### src/rtl/button_pkg.sv
// rtl/button_pkg.sv - shared constants and types for the button conditioner
//
// Purpose : default timing constants, channel-count limit and the per-channel
//           status bundle passed from btn_channel up to button_conditioner.
// Ports   : none (package).

package button_pkg;

  localparam int N_BTN_MAX           = 16;
  localparam int DEBOUNCE_CYCLES_DEF = 250000;
  localparam int HOLD_CYCLES_DEF     = 50000000;

  // Registered outputs of one button channel.
  typedef struct packed {
    logic level;
    logic rise;
    logic fall;
    logic toggle;
    logic long_press;
  } btn_status_t;

endpackage

### src/rtl/btn_channel.sv
// rtl/btn_channel.sv - one button channel: sync, debounce, edges, toggle, long press
//
// Purpose : conditions a single raw button input.
// Ports   : mclk     in   clock, all state on rising edge
//           reset_n  in   asynchronous active-low reset
//           btn      in   raw asynchronous button level, active-high
//           clr      in   synchronous clear of toggle/hold/pulse state
//           status   out  level, rise, fall, toggle, long_press (all registered)

module btn_channel
  import button_pkg::*;
#(
  parameter int DEBOUNCE_CYCLES = DEBOUNCE_CYCLES_DEF,
  parameter int HOLD_CYCLES     = HOLD_CYCLES_DEF,
  parameter bit TOGGLE_EN       = 1'b1
) (
  input  logic        mclk,
  input  logic        reset_n,
  input  logic        btn,
  input  logic        clr,
  output btn_status_t status
);

  localparam int DW = $clog2(DEBOUNCE_CYCLES + 1);
  localparam int HW = $clog2(HOLD_CYCLES + 1);

  localparam logic [DW-1:0] DB_LAST   = DW'(DEBOUNCE_CYCLES - 1);
  localparam logic [HW-1:0] HOLD_MAX  = HW'(HOLD_CYCLES);
  localparam logic [HW-1:0] HOLD_LAST = HW'(HOLD_CYCLES - 1);

  logic          meta;
  logic          sync;
  logic [DW-1:0] db_cnt;
  logic          level_q;
  logic          rise_q;
  logic          fall_q;
  logic          toggle_q;
  logic          long_press_q;
  logic [HW-1:0] hold_cnt;
  logic          flip;

  // The debounced level changes on the edge where the input has already
  // disagreed for DEBOUNCE_CYCLES-1 counted cycles and still disagrees.
  assign flip = (sync != level_q) && (db_cnt == DB_LAST);

  always_ff @(posedge mclk or negedge reset_n) begin
    if (!reset_n) begin
      meta         <= 1'b0;
      sync         <= 1'b0;
      db_cnt       <= '0;
      level_q      <= 1'b0;
      rise_q       <= 1'b0;
      fall_q       <= 1'b0;
      toggle_q     <= 1'b0;
      long_press_q <= 1'b0;
      hold_cnt     <= '0;
    end else begin
      meta <= btn;
      sync <= meta;

      // Debounce path ignores clr: level must keep tracking the button.
      if (sync == level_q) begin
        db_cnt <= '0;
      end else if (flip) begin
        db_cnt  <= '0;
        level_q <= ~level_q;
      end else begin
        db_cnt <= db_cnt + 1'b1;
      end

      if (clr) begin
        rise_q       <= 1'b0;
        fall_q       <= 1'b0;
        toggle_q     <= 1'b0;
        hold_cnt     <= '0;
        long_press_q <= 1'b0;
      end else begin
        // Pulses land together with the new level value.
        rise_q <= flip & ~level_q;
        fall_q <= flip &  level_q;

        // Toggle follows the registered rise, so a rise swallowed by clr
        // never reaches it and is not replayed later.
        toggle_q <= TOGGLE_EN ? (toggle_q ^ rise_q) : 1'b0;

        // Saturating hold counter: the pulse fires only on the step into
        // HOLD_CYCLES, giving one long_press per press.
        if (!level_q) begin
          hold_cnt     <= '0;
          long_press_q <= 1'b0;
        end else if (hold_cnt != HOLD_MAX) begin
          hold_cnt     <= hold_cnt + 1'b1;
          long_press_q <= (hold_cnt == HOLD_LAST);
        end else begin
          long_press_q <= 1'b0;
        end
      end
    end
  end

  assign status.level      = level_q;
  assign status.rise       = rise_q;
  assign status.fall       = fall_q;
  assign status.toggle     = toggle_q;
  assign status.long_press = long_press_q;

endmodule

### src/rtl/button_conditioner.sv
// rtl/button_conditioner.sv - N independent debounced button channels
//
// Purpose : top level; instantiates one btn_channel per button.
// Ports   : mclk        in   clock
//           reset_n     in   asynchronous active-low reset
//           btn         in   raw button levels [N_BTN]
//           clr         in   synchronous clear, active-high
//           level       out  debounced levels
//           rise        out  one-cycle pulse on debounced 0->1
//           fall        out  one-cycle pulse on debounced 1->0
//           toggle      out  run/stop state (masked by TOGGLE_MASK)
//           long_press  out  one-cycle pulse when a hold reaches HOLD_CYCLES

module button_conditioner
  import button_pkg::*;
#(
  parameter int               N_BTN           = 4,
  parameter int               DEBOUNCE_CYCLES = DEBOUNCE_CYCLES_DEF,
  parameter int               HOLD_CYCLES     = HOLD_CYCLES_DEF,
  parameter logic [N_BTN-1:0] TOGGLE_MASK     = '1
) (
  input  logic             mclk,
  input  logic             reset_n,
  input  logic [N_BTN-1:0] btn,
  input  logic             clr,
  output logic [N_BTN-1:0] level,
  output logic [N_BTN-1:0] rise,
  output logic [N_BTN-1:0] fall,
  output logic [N_BTN-1:0] toggle,
  output logic [N_BTN-1:0] long_press
);

  if (N_BTN < 1 || N_BTN > N_BTN_MAX) begin : g_bad_n_btn
    $error("button_conditioner: N_BTN out of range");
  end

  for (genvar i = 0; i < N_BTN; i++) begin : g_ch
    btn_status_t st;

    btn_channel #(
      .DEBOUNCE_CYCLES (DEBOUNCE_CYCLES),
      .HOLD_CYCLES     (HOLD_CYCLES),
      .TOGGLE_EN       (TOGGLE_MASK[i])
    ) u_ch (
      .mclk    (mclk),
      .reset_n (reset_n),
      .btn     (btn[i]),
      .clr     (clr),
      .status  (st)
    );

    assign level[i]      = st.level;
    assign rise[i]       = st.rise;
    assign fall[i]       = st.fall;
    assign toggle[i]     = st.toggle;
    assign long_press[i] = st.long_press;
  end

endmodule

### config.mk
export PLATFORM = asap7
export DESIGN_NAME = button_conditioner
export DESIGN_NICKNAME = d
export VERILOG_FILES = /design/src/rtl/button_pkg.sv /design/src/rtl/btn_channel.sv /design/src/rtl/button_conditioner.sv
export SDC_FILE = /design/constraint.sdc
export NUM_CORES = 1
export LEC_CHECK = 0
export BUFFER_PORTS_ARGS = -buffer_cell BUFx2_ASAP7_75t_R
export CAP_MARGIN = 30
export CORE_ASPECT_RATIO = 0.8
export CORE_MARGIN = 1
export CORE_UTILIZATION = 30
export CORNER = WC
export DETAILED_ROUTE_END_ITERATION = 6
export GPL_TIMING_DRIVEN = 0
export PLACE_DENSITY = 0.56
export SLEW_MARGIN = 20
export SYNTH_ARGS = -nofsm -noshare
export SYNTH_HDL_FRONTEND = slang
export SYNTH_SLANG_ARGS = --single-unit
export TNS_END_PERCENT = 50
### constraint.sdc
# times in ps, capacitances in fF
create_clock -name mclk -period 810 [get_ports mclk]
set_clock_uncertainty 15 [all_clocks]
set_input_delay 121.5 -clock mclk [delete_from_list [all_inputs] [get_ports mclk]]
set_output_delay 121.5 -clock mclk [all_outputs]
set_load 5 [all_outputs]
---- Word level (Yosys, flattened, before mapping) ----
Index checks and enable logic that the tools add are counted.
storage, ports and cells
  register bits ........................... 204
  bits in latches ......................... 0
  bits in writable memories ............... 0
  memory bits (read-only) ................. 0
  bits of input ports ..................... 7
  output and inout port bits .............. 20
  word-level logic and storage cells ...... 140
  memories kept ........................... 0
cells by class
  $add $sub $neg .......................... 8
  multiply operators ...................... 0
  div/mod/pow operators ................... 0
  magnitude comparators ................... 0
  eq/ne operators ......................... 24
  shift operators ......................... 0
  muxes and demuxes ....................... 44
  bitwise gates (word level) .............. 20
  reductions and logical operators ........ 8
operators by type and width
  operator               number
  $mux 26                12
  $mux 18                8
  $add 26x1->26 const B  4
  $eq 26x26->1 const B   4
  $ne 26x26->1 const B   4
  $add 18x1->18 const B  4
  $eq 18x18->1 const B   4
  $mux 1                 24
  $ne 3x3->1 const B     4
  $and 1x1->1            8
  $not 1->1              8
  $reduce_and 2->1       4
  $eq 1x1->1             4
  $logic_and 1x1->1      4
  $ne 1x1->1             4
  $xor 1x1->1            4

---- Depth between registers and ports, before layout ----
Gate-level depths: netlist of run 1.
  word-level depth ........................ 4
  depth in mapped cells ................... 7
  depth with buffers taken out ............ 5

---- Modules after synthesis ----
A second synthesis of run 1 with hierarchy kept.
unflattened totals
  cells, all modules ...................... 960
  area, all modules ....................... 146.675 µm²
modules (own cells, without submodules)
  module       times used  cells each  area an instance (µm²)  seq. area each (µm²)
  btn_channel  4           240         36.669                  19.333

---- Worst setup path after synthesis of run 1 ----
No wires, ideal clock.
  path kind ............................... flip-flop to flip-flop
  from .................................... register g_ch[0].u_ch.hold_cnt[0]
  to ...................................... register g_ch[0].u_ch.hold_cnt[23]
  data arrival time ....................... 471.9 ps
  required time ........................... 757.6 ps
  path slack .............................. 285.7 ps
  cell stages (with the launch flop) ...... 7
  buffers on the path ..................... 1
  clock period less this slack ............ 524.3 ps
  cell sequence ........................... DFFASRHQNx1 -> OR5x2 -> OR4x2 -> OR4x1 -> BUFx6f -> OR3x1 -> AOI21x1
on the way
  cells in the longest elaborated chain, start to end .. 4
  elaborated cells on any way between the ends .. 6
  those cells by class .................... 1 x add/sub; 2 x eq/ne; 3 x mux
ends and longest elaborated chain
  element                 line               RTL
  start, declared         btn_channel.sv:39  logic [HW-1:0] hold_cnt;
  start signal, assigned  btn_channel.sv:92  hold_cnt <= hold_cnt + 1'b1;
  $add 26x1->26           btn_channel.sv:92
  $mux 26                 btn_channel.sv:91  end else if (hold_cnt != HOLD_MAX) begin
  $mux 26                 btn_channel.sv:88  if (!level_q) begin
  $mux 26                 btn_channel.sv:71  if (clr) begin
Several ways; a longest one is shown, not always the timed one. The select of a mux whose other input is x is not followed.
A chain may end at the register's enable or synchronous reset.

---- Worst setup path after layout of run 1 ----
Same ends and word-level chain as after synthesis.

==> results.py, run 1 <==
metrics = {
    "yosys": {
        "synth-async-reset-ratio_pct": 100,
        "synth_seq_cells": 204,
        "ys_seq_area_share_pct": 53.5,
        "synth_area_um2": 145,
        "synth_ff_type": "DFFASRHQNx1",
        "ys_types": 29,
        "yosysWarnings": 1,
        "syn_avg_cell_area_um2": 0.155,
        "netlist_instances": 933,
    },
    "min_path": {
        "worstHoldPathType": "in -> reg",
        "min_path_cells": 2,
    },
    "place": {
        "dpl.hpwl_um": 1640,
        "io_buffers": 25,
        "gp_congestion": 0.533,
    },
    "detailed_routing": {
        "vias_per_cell": 6.77,
        "drt_iter0_drc": 248,
        "wl_um": 2370,
        "routed-via-count": 9058,
        "drtPass1Iterations": 3,
        "drc": 0,
        "wl_per_cell_um": 1.77,
        "ant_nets": 0,
    },
    "worst_setup_path": {
        "r2r.worst_path.cells": 6,
        "path_class": "reg -> reg",
        "cp-end-kind": "flop",
        "critPathMaxFanout": 7,
        "arrival_ps": 616,
        "startpoint_type": "flop",
        "worstPathRequired_ps": 874,
    },
    "power": {
        "cell_internal_pwr_uw": 249,
        "seqPwrFrac_pct": 38.5,
        "power.switching_uw": 97.0,
        "clock_power_share_pct": 56.0,
        "p_sw_share_pct": 27.9,
        "p_leak_uw": 1.68,
        "powerDensity_nw_per_um2": 2080,
        "max-vdd-ir-drop_uv": 1300,
        "p_comb_share_pct": 5.5,
    },
    "clock_tree": {
        "cts.clk_slew.worst_paths_ps": 22,
        "post-cts-setup-buffers": 0,
        "cts_buffer_depth": 3,
        "cts_tree": "done",
        "cts_root_buf": "BUFx8",
        "numCtsBuffers": 14,
        "clkLatencyLatePin_ps": 115,
        "numClockSinks": 204,
        "htreeDepth": 1,
    },
    "floorplan": {
        "die_area_um2": 574,
        "pin_count": 27,
        "die_w_um": 26.5,
        "start_util_pct": 30.3,
        "die-height_um": 21.6,
        "fp.coreArea_um2": 477,
        "rows": 72,
    },
    "grt": {
        "grt_usage_pct": 5.01,
        "grt_max_degree": 60,
        "grt_pass1_wl_um": 3940,
        "grt-ovfl-total": 0,
        "grt_pass1_vias": 8125,
    },
    "sta": {
        "slew_headroom_pct": 56.5,
        "slew_viol_final": 0,
        "totalNegativeSetupSlack_ps": 0,
        "fin_crit_ps": 552,
        "finalSetupViolCount": 0,
        "timing.fmax_mhz": 1810,
        "min_period_over_period_pct": 68.2,
        "rsz0062_at_grt": "no",
        "tightest_slew_ps": 139,
        "hold_viol": 0,
    },
    "cells_and_area": {
        "nets": 1193,
        "final_cell_mix": "204 x DFFASRHQNx1, 204 x TIEHIx1, 133 x AND3x1",
        "syn_to_final_growth_pct": 15.7,
        "fin_util_pct": 35.1,
        "diodes": 0,
        "drive_gt1_share_pct": 20.9,
    },
    "run_status": {
        "status": "finished clean",
    },
    "run": {
        "drv_cap": 0,
    },
}
-- cells by family (layout without fill, tap and decap cells) --
| logic type | after synthesis | count (layout) | synth area share, % |
|---|---|---|---|
| buffers and inverters | 115 | 173 | 4.57 |
| other | 1 | 204 | 0.0303 |
| xor gates and xnor gates | 41 | 41 | 4.56 |
| AOI/OAI and AO/OA | 64 | 64 | 5.13 |
| DFF | 204 | 204 | 53.5 |
| and+or+nand+nor | 508 | 508 | 32.2 |
-- final timing paths --
| kind | startpoint | end | slack (ps) |
|---|---|---|---|
| worst max-delay path | g_ch[0].u_ch.hold_cnt[0]$_DFFE_PN0P_ | g_ch[0].u_ch.hold_cnt[23]$_DFFE_PN0P_ | 258 |
| worst max register to register | g_ch[0].u_ch.hold_cnt[0]$_DFFE_PN0P_ | g_ch[0].u_ch.hold_cnt[23]$_DFFE_PN0P_ | 258 |
| worst min register to register | g_ch[1].u_ch.meta$_DFF_PN0_ | g_ch[1].u_ch.sync$_DFF_PN0_ | 51 |
| worst min-delay path | btn[3] | g_ch[3].u_ch.meta$_DFF_PN0_ | 17 |
| min in group asynchronous | reset_n | g_ch[1].u_ch.hold_cnt[4]$_DFFE_PN0P_ | 18 |
| max in group asynchronous | reset_n | g_ch[3].u_ch.hold_cnt[12]$_DFFE_PN0P_ | 595 |
-- registers in the layout, summed over array words and instances (netlist names) --
signal	count
g_ch.u_ch.db_cnt	72
g_ch.u_ch.fall_q	4
g_ch.u_ch.hold_cnt	104
g_ch.u_ch.level_q	4
g_ch.u_ch.long_press_q	4
g_ch.u_ch.meta	4
g_ch.u_ch.rise_q	4
g_ch.u_ch.sync	4
g_ch.u_ch.toggle_q	4
-- metal layers --
layer	vias up	track usage (%)	routed length, um
M1	3485	-	-
M7	-	0	0
M2	5242	13.5	1110
M5	0	0.826	44
M6	0	0	0
M3	299	9.39	1080
M4	32	0.860	139
-- power by group through the flow --
stage / sequential [uW] / clock (uW) / combinational [uW]
after floorplan: 137 / 0 / 11.0
after global placement: 137 / 0 / 16.6
after detailed placement: 137 / 0 / 18.7
after CTS: 134 / 200 / 19.1
after global routing: 134 / 206 / 20.5
final: 134 / 195 / 19.0
-- metrics by stage --
stage	area, um2	cells	power, uW	worst slack [ps]	hold WS (ps)
2_1_floorplan	153	1136	148	286	52.2
3_3_place_gp	159	1305	154	1.25	52.8
3_5_place_dp	161	1309	156	260	53.0
4_1_cts	167	1338	353	258	13.4
5_1_grt	167	1338	360	245	12.2
6_report	167	1338	348	258	17.1
-- Yosys cell counts (2+ instances only) --
cell / n / area share, %
DFFASRHQNx1: 204 / 53
OR5x1: 19 / 1.5
NOR2x1: 13 / 0.79
AND3x1: 133 / 8.0
BUFx3: 2 / 0.12
XNOR2x2: 11 / 1.2
AND4x1: 23 / 1.6
NAND2x1: 101 / 6.1
OA21x2: 3 / 0.21
AOI21x1: 15 / 1.2
OR2x4: 3 / 0.24
OR4x2: 4 / 0.32
OA211x2: 5 / 0.40
AND2x2: 41 / 2.5
AND5x1: 10 / 0.81
OR3x1: 77 / 4.7
INVx1: 66 / 2.0
XOR2x2: 29 / 3.2
OR2x2: 45 / 2.7
NOR3x1: 3 / 0.33
OAI21x1: 41 / 3.3
BUFx2: 45 / 2.3
OR4x1: 34 / 2.4
-- critical path, stage by stage (launching register included) --
cell and delay (ps):
DFFASRHQNx1 119, OR5x2 114, OR4x2 90, OR4x1 69, BUFx6f 36, OR3x1 52
AOI21x1 19
-- timing repair --
action,4_1_cts,5_1_grt
gates resized for setup,0,0
hold buffers,5,0
hold endpoints to repair,22,0
-- final cells by class --
class	instances	area (um2)
Buffer	49	3.72
Clock buffer	22	5.55
Clock inverter	2	0.204
Fill cell	2236	309
Inverter	66	2.89
Multi-Input combinational cell	613	60.6
Sequential cell	204	77.3
Tap cell	144	4.20
Tie cell	204	8.92
Timing Repair Buffer	34	3.81
(Power assumes the default switching activity.)
==> inputs of run 2 (changes only) <==
Settings changed: ABC_AREA set to 1.
Clock period 810 ps to 510 ps, I/O delays scaled along.
==> results.py, run 2 <==
metrics = {
    "worst_setup_path": {
        "critPathMaxFanout": 3,
        "cp-end-kind": "primary output",
        "startpoint_type": "flop",
        "worstPathRequired_ps": 419,
        "arrival_ps": 346,
        "path_class": "reg -> out",
    },
    "clock_tree": {
        "clkLatencyLatePin_ps": 117,
        "cts_buffer_depth": 3,
        "numClockSinks": 204,
        "post-cts-setup-buffers": 0,
        "ctsHoldBuffers": 15,
        "cts_root_buf": "BUFx8",
        "cts_tree": "done",
        "cts.clk_slew.worst_paths_ps": 22,
        "htreeDepth": 1,
        "ctsResizeCount": 0,
        "numCtsBuffers": 14,
    },
    "detailed_routing": {
        "drtPass1Iterations": 3,
        "vias_per_cell": 6.26,
        "drc": 0,
        "wl_per_cell_um": 1.69,
        "drt_iter0_drc": 238,
        "ant_nets": 0,
        "routed-via-count": 11200,
        "wl_um": 3010,
    },
    "grt": {
        "grt-ovfl-total": 0,
        "grt_pass1_wl_um": 5040,
        "grt_usage_pct": 5.32,
        "grt_max_degree": 56,
        "grt_pass1_vias": 10300,
    },
    "sta": {
        "rsz0062_at_grt": "no",
        "min_period_over_period_pct": 85.7,
        "timing.fmax_mhz": 2290,
        "slew_viol_final": 0,
        "totalNegativeSetupSlack_ps": 0,
        "slew_headroom_pct": 55.7,
        "finalSetupViolCount": 0,
        "fin_crit_ps": 437,
        "holdWs_ps": 3.79,
        "hold_viol": 0,
        "tightest_slew_ps": 142,
    },
    "yosys": {
        "synth-adder-area-share_pct": 0,
        "netlist_instances": 1310,
        "synth_top_cell_area_share_pct": 43.5,
        "synth_ff_type": "DFFASRHQNx1",
        "synth_simple_gate_area_share_pct": 39.7,
        "syn_avg_cell_area_um2": 0.136,
        "yosysTopAreaCell": "DFFASRHQNx1",
        "ys_seq_area_share_pct": 43.5,
        "synth-async-reset-ratio_pct": 100,
        "synthXorXnorAreaFrac_pct": 0.722,
        "synth_compound_area_share_pct": 10.2,
        "synth_comb_area_leader": "simple AND/OR/NAND/NOR gates",
        "yosysWarnings": 1,
        "synth_area_um2": 178,
        "synth_seq_cells": 204,
        "ys_types": 34,
        "yosys-top-cells-area": "DFFASRHQNx1 44%, NAND2x1 10%, NOR2x1 9.8%",
        "synth_common_cells": "204 x DFFASRHQNx1, 204 x NAND2x1, 200 x NOR2x1, 170 x INVx1, 110 x AND3x1",
    },
    "cells_and_area": {
        "syn_to_final_growth_pct": 14.1,
        "n_fill_cell": 2848,
        "drive_gt1_share_pct": 17.0,
        "reg_top3": "g_ch.u_ch.hold_cnt (104), g_ch.u_ch.db_cnt (72)",
        "largest_register": "g_ch.u_ch.hold_cnt",
        "largest_reg_flops": 104,
        "final_cell_mix": "204 x NAND2x1, 204 x DFFASRHQNx1, 204 x TIEHIx1",
        "nets": 1580,
        "fin_util_pct": 34.6,
        "diodes": 0,
    },
    "power": {
        "p_leak_uw": 1.88,
        "powerDensity_nw_per_um2": 2700,
        "max-vdd-ir-drop_uv": 1870,
    },
    "run": {
        "drv_cap": 0,
    },
    "floorplan": {
        "pin_count": 27,
        "rows": 80,
        "fp.coreArea_um2": 587,
        "die_area_um2": 694,
        "die_w_um": 29.2,
        "start_util_pct": 30.3,
        "die-height_um": 23.8,
    },
    "place": {
        "dpl.hpwl_um": 2240,
        "io_buffers": 25,
        "gp_congestion": 0.540,
    },
    "run_status": {
        "status": "finished clean",
    },
    "min_path": {
        "worstHoldPathType": "in -> reg",
    },
}
run 2: cell types whose count changed in the layout (fill, tap and decap cells not counted), moves of 21 or more:
cell     change
NOR2x1     +187
OR3x1       -61
AOI21x1     +40
NAND2x2     +21
XOR2x2      -26
NOR2x2      +23
AO21x1      +28
INVx1      +104
NAND3x1     +42
AND3x1      -23
NAND2x1    +103
OA21x2      +28
OR4x1       -30
OR2x2       -38
run 2: worst max-delay path, cell delays in order, from the launching register on:
cell         delay [ps]
DFFASRHQNx1         117
INVx2                36
BUFx2                36
BUFx2                41
run 2: layout make-up:
| class | count | area [um2] | area share [%] |
|---|---|---|---|
| multi-input combinational | 893 | 89.9 | 44.3 |
| inverter | 180 | 8.06 | 3.98 |
| sequential | 204 | 77.3 | 38.1 |
| timing repair buffer | 44 | 4.77 | 2.35 |
| clock buffer | 21 | 5.25 | 2.59 |
| tap | 201 | 5.86 | 2.89 |
| tie | 204 | 8.92 | 4.40 |
| clock inverter | 3 | 0.292 | 0.144 |
| buffer | 32 | 2.39 | 1.18 |
run 2: final timing paths:
path,from,depth (start not counted),endpoint,slack [ps]
worst max-delay path,g_ch[2].u_ch.level_q$_DFFE_PN0P_,3,level[2],73
worst min-delay path,clr,3,g_ch[3].u_ch.rise_q$_DFF_PN0_,4
worst max register to register,g_ch[1].u_ch.hold_cnt[0]$_DFFE_PN0P_,7,g_ch[1].u_ch.hold_cnt[23]$_DFFE_PN0P_,81
worst min register to register,g_ch[3].u_ch.meta$_DFF_PN0_,1,g_ch[3].u_ch.sync$_DFF_PN0_,53
max in group asynchronous,reset_n,5,g_ch[2].u_ch.db_cnt[17]$_DFF_PN0_,332
min in group asynchronous,reset_n,4,g_ch[3].u_ch.db_cnt[13]$_DFF_PN0_,27
run 2: layer usage:
metal	wire length [um]	up-vias	GRT usage (%)
M7	0	-	0
M3	1400	270	10.1
M5	44	0	0.677
M1	-	4444	-
M2	1420	6401	14.2
M6	0	0	0
M4	143	37	1.08
run 2: report_power, final:
| group | internal (uW) | leakage (uW) | switching, uW |
|---|---|---|---|
| sequential | 209 | 0.374 | 2.34 |
| combinational | 8.48 | 1.39 | 22.6 |
| clock | 169 | 0.116 | 134 |
run 2: kinds of logic after synthesis:
family	Yosys count
buf+inv	212
compound gates	163
simple gates	722
xor+xnor	8
other cells	1
flops	204
run 2: metrics by stage:
step	setup slack, ps	cells	power, uW	cell area, um2
final	72.8	1782	547	203
after global routing	57.7	1782	569	203
after CTS	66.0	1782	556	203
after detailed placement	76.9	1743	248	196
after global placement	-279	1739	244	194
after floorplan	111	1513	234	187
==> inputs of run 3 (changes only) <==
Settings changed: CORE_UTILIZATION 30 to 35, PLACE_DENSITY 0.56 to 0.61.
Clock period 510 ps to 503 ps, I/O delays scaled along.
==> results.py, run 3 (synthesized netlist as in run 2, its figures left out) <==
metrics = {
    "sta": {
        "slew_viol_final": 0,
        "min_period_over_period_pct": 87.0,
        "rsz0062_at_grt": "no",
        "hold_viol": 0,
        "totalNegativeSetupSlack_ps": 0,
        "finalSetupViolCount": 0,
        "slew_headroom_pct": 55.3,
        "timing.fmax_mhz": 2290,
        "fin_crit_ps": 438,
        "tightest_slew_ps": 143,
    },
    "clock_tree": {
        "clkLatencyLatePin_ps": 118,
        "numCtsBuffers": 14,
        "cts_root_buf": "BUFx8",
        "ctsResizeCount": 0,
        "cts_buffer_depth": 3,
        "cts.clk_slew.worst_paths_ps": 26,
        "numClockSinks": 204,
        "htreeDepth": 1,
        "cts_tree": "done",
    },
    "cells_and_area": {
        "largest_reg_flops": 104,
        "nets": 1581,
        "syn_to_final_growth_pct": 14.1,
        "multi_input_area_um2": 89.9,
        "final_cell_mix": "204 x NAND2x1, 204 x DFFASRHQNx1, 204 x TIEHIx1",
        "postLayoutCellArea_um2": 203,
        "n_fill_cell": 2490,
        "regArea_um2": 77.3,
        "reg_top3": "g_ch.u_ch.hold_cnt (104), g_ch.u_ch.db_cnt (72)",
        "diodes": 0,
        "drive_gt1_share_pct": 17.0,
        "largest_register": "g_ch.u_ch.hold_cnt",
    },
    "floorplan": {
        "rows": 74,
        "die-height_um": 22.2,
        "start_util_pct": 35.3,
        "fp.coreArea_um2": 503,
        "die_area_um2": 602,
        "pin_count": 27,
        "die_w_um": 27.2,
    },
    "worst_setup_path": {
        "worstPathRequired_ps": 413,
        "arrival_ps": 347,
        "reg2reg_to": "g_ch[0].u_ch.db_cnt[16]$_DFF_PN0_",
        "critPathMaxFanout": 5,
        "path_class": "reg -> out",
        "path_cells": "INVx1, BUFx2, BUFx2",
        "max_stage_delay_ps": 129,
        "crit_start": "g_ch[3].u_ch.level_q$_DFFE_PN0P_",
        "endpoint": "level[3]",
        "r2r.worst_path.cells": 6,
        "startpoint_type": "flop",
        "slowest_stage": "DFFASRHQNx1",
        "rr_startpoint": "g_ch[0].u_ch.db_cnt[0]$_DFF_PN0_",
        "cp_common_cell": "BUFx2",
        "regToRegSetupSlack_ps": 72,
        "cp-end-kind": "primary output",
    },
    "grt": {
        "use_m3_pct": 11.3,
        "m4_usage_pct": 1.28,
        "grt_pass1_vias": 10200,
        "grt_usage_pct": 6.00,
        "use_m2_pct": 16.1,
        "grt-ovfl-total": 0,
        "grt_max_degree": 57,
        "busiest_layer": "M2",
        "grt_pass1_wl_um": 4890,
    },
    "detailed_routing": {
        "wl_um": 2960,
        "drt_iter0_drc": 289,
        "wl_m4_um": 173,
        "drc": 0,
        "vias_per_cell": 6.38,
        "drtPass1Iterations": 3,
        "wl_m3_um": 1370,
        "routed-via-count": 11300,
        "wl_per_cell_um": 1.67,
        "wl_m2_um": 1370,
        "ant_nets": 0,
    },
    "power": {
        "powerDensity_nw_per_um2": 2730,
        "p_leak_uw": 1.88,
        "max-vdd-ir-drop_uv": 1720,
    },
    "min_path": {
        "worstHoldPathType": "in -> async",
    },
    "run_status": {
        "status": "finished clean",
    },
    "place": {
        "io_buffers": 25,
        "dpl.hpwl_um": 2200,
        "gp_congestion": 0.547,
        "dpl_cell_area_um2": 196,
    },
    "run": {
        "drv_cap": 0,
    },
}
## run 3: changes by cell type in the layout (fill, tap and decap cells not counted), sizes merged
cell,before,now
BUF,97,94
CKINVDC,0,2
INV,183,184
## run 3: metrics by stage
step	power (uW)	instances	worst slack (ps)	hold slack (ps)	utilization, %
global route	574	1767	45.7	14.8	40.3
global placement	247	1724	-271	52.9	38.5
floorplan	238	1513	104	32.2	-
detailed placement	251	1728	74.2	52.7	38.9
CTS	560	1767	62.6	15.1	40.3
finish	553	1767	65.4	20.7	40.3
## run 3: repair_timing
action                                 CTS  global route
setup buffers                            0             0
endpoints found under the hold margin   54             0
hold buffers                            16             0
## run 3: power breakdown
part / switching [uW] / total, uW / internal, uW
Combinational: 22.9 / 33.0 / 8.68
Sequential: 2.45 / 215 / 212
Clock: 143 / 306 / 162
## run 3: cell type report
cell class / instances / area share (%)
Buffer: 32 / 1.18
Clock buffer: 17 / 2.34
Clock inverter: 6 / 0.554
Inverter: 180 / 3.98
Multi-Input combinational cell: 893 / 44.3
Sequential cell: 204 / 38.1
Tap cell: 186 / 2.68
Tie cell: 204 / 4.40
Timing Repair Buffer: 45 / 2.39
## run 3: how the worst min path moves through the flow
stage,from,to,cells after the start
4_1_cts,btn[3],g_ch[3].u_ch.meta$_DFF_PN0_,4
6_report,reset_n,g_ch[2].u_ch.hold_cnt[25]$_DFFE_PN0P_,4
3_5_place_dp,g_ch[3].u_ch.meta$_DFF_PN0_,g_ch[3].u_ch.sync$_DFF_PN0_,1
2_1_floorplan,reset_n,g_ch[0].u_ch.db_cnt[0]$_DFF_PN0_,0
3_3_place_gp,g_ch[1].u_ch.meta$_DFF_PN0_,g_ch[1].u_ch.sync$_DFF_PN0_,1
5_1_grt,btn[2],g_ch[2].u_ch.meta$_DFF_PN0_,4
## run 3: per-layer routing
| metal | part of all wire [%] | up-vias |
|---|---|---|
| M7 | 0 | - |
| M6 | 0 | 0 |
| M5 | 1.5 | 0 |
| M4 | 5.8 | 32 |
| M3 | 46 | 313 |
| M2 | 46 | 6486 |
| M1 | - | 4445 |
## run 3: critical path, delay by kind of cell (launching register included)
kind / cells / cell delay [ps]
flip-flops: 1 / 129
buffers and inverters: 3 / 99
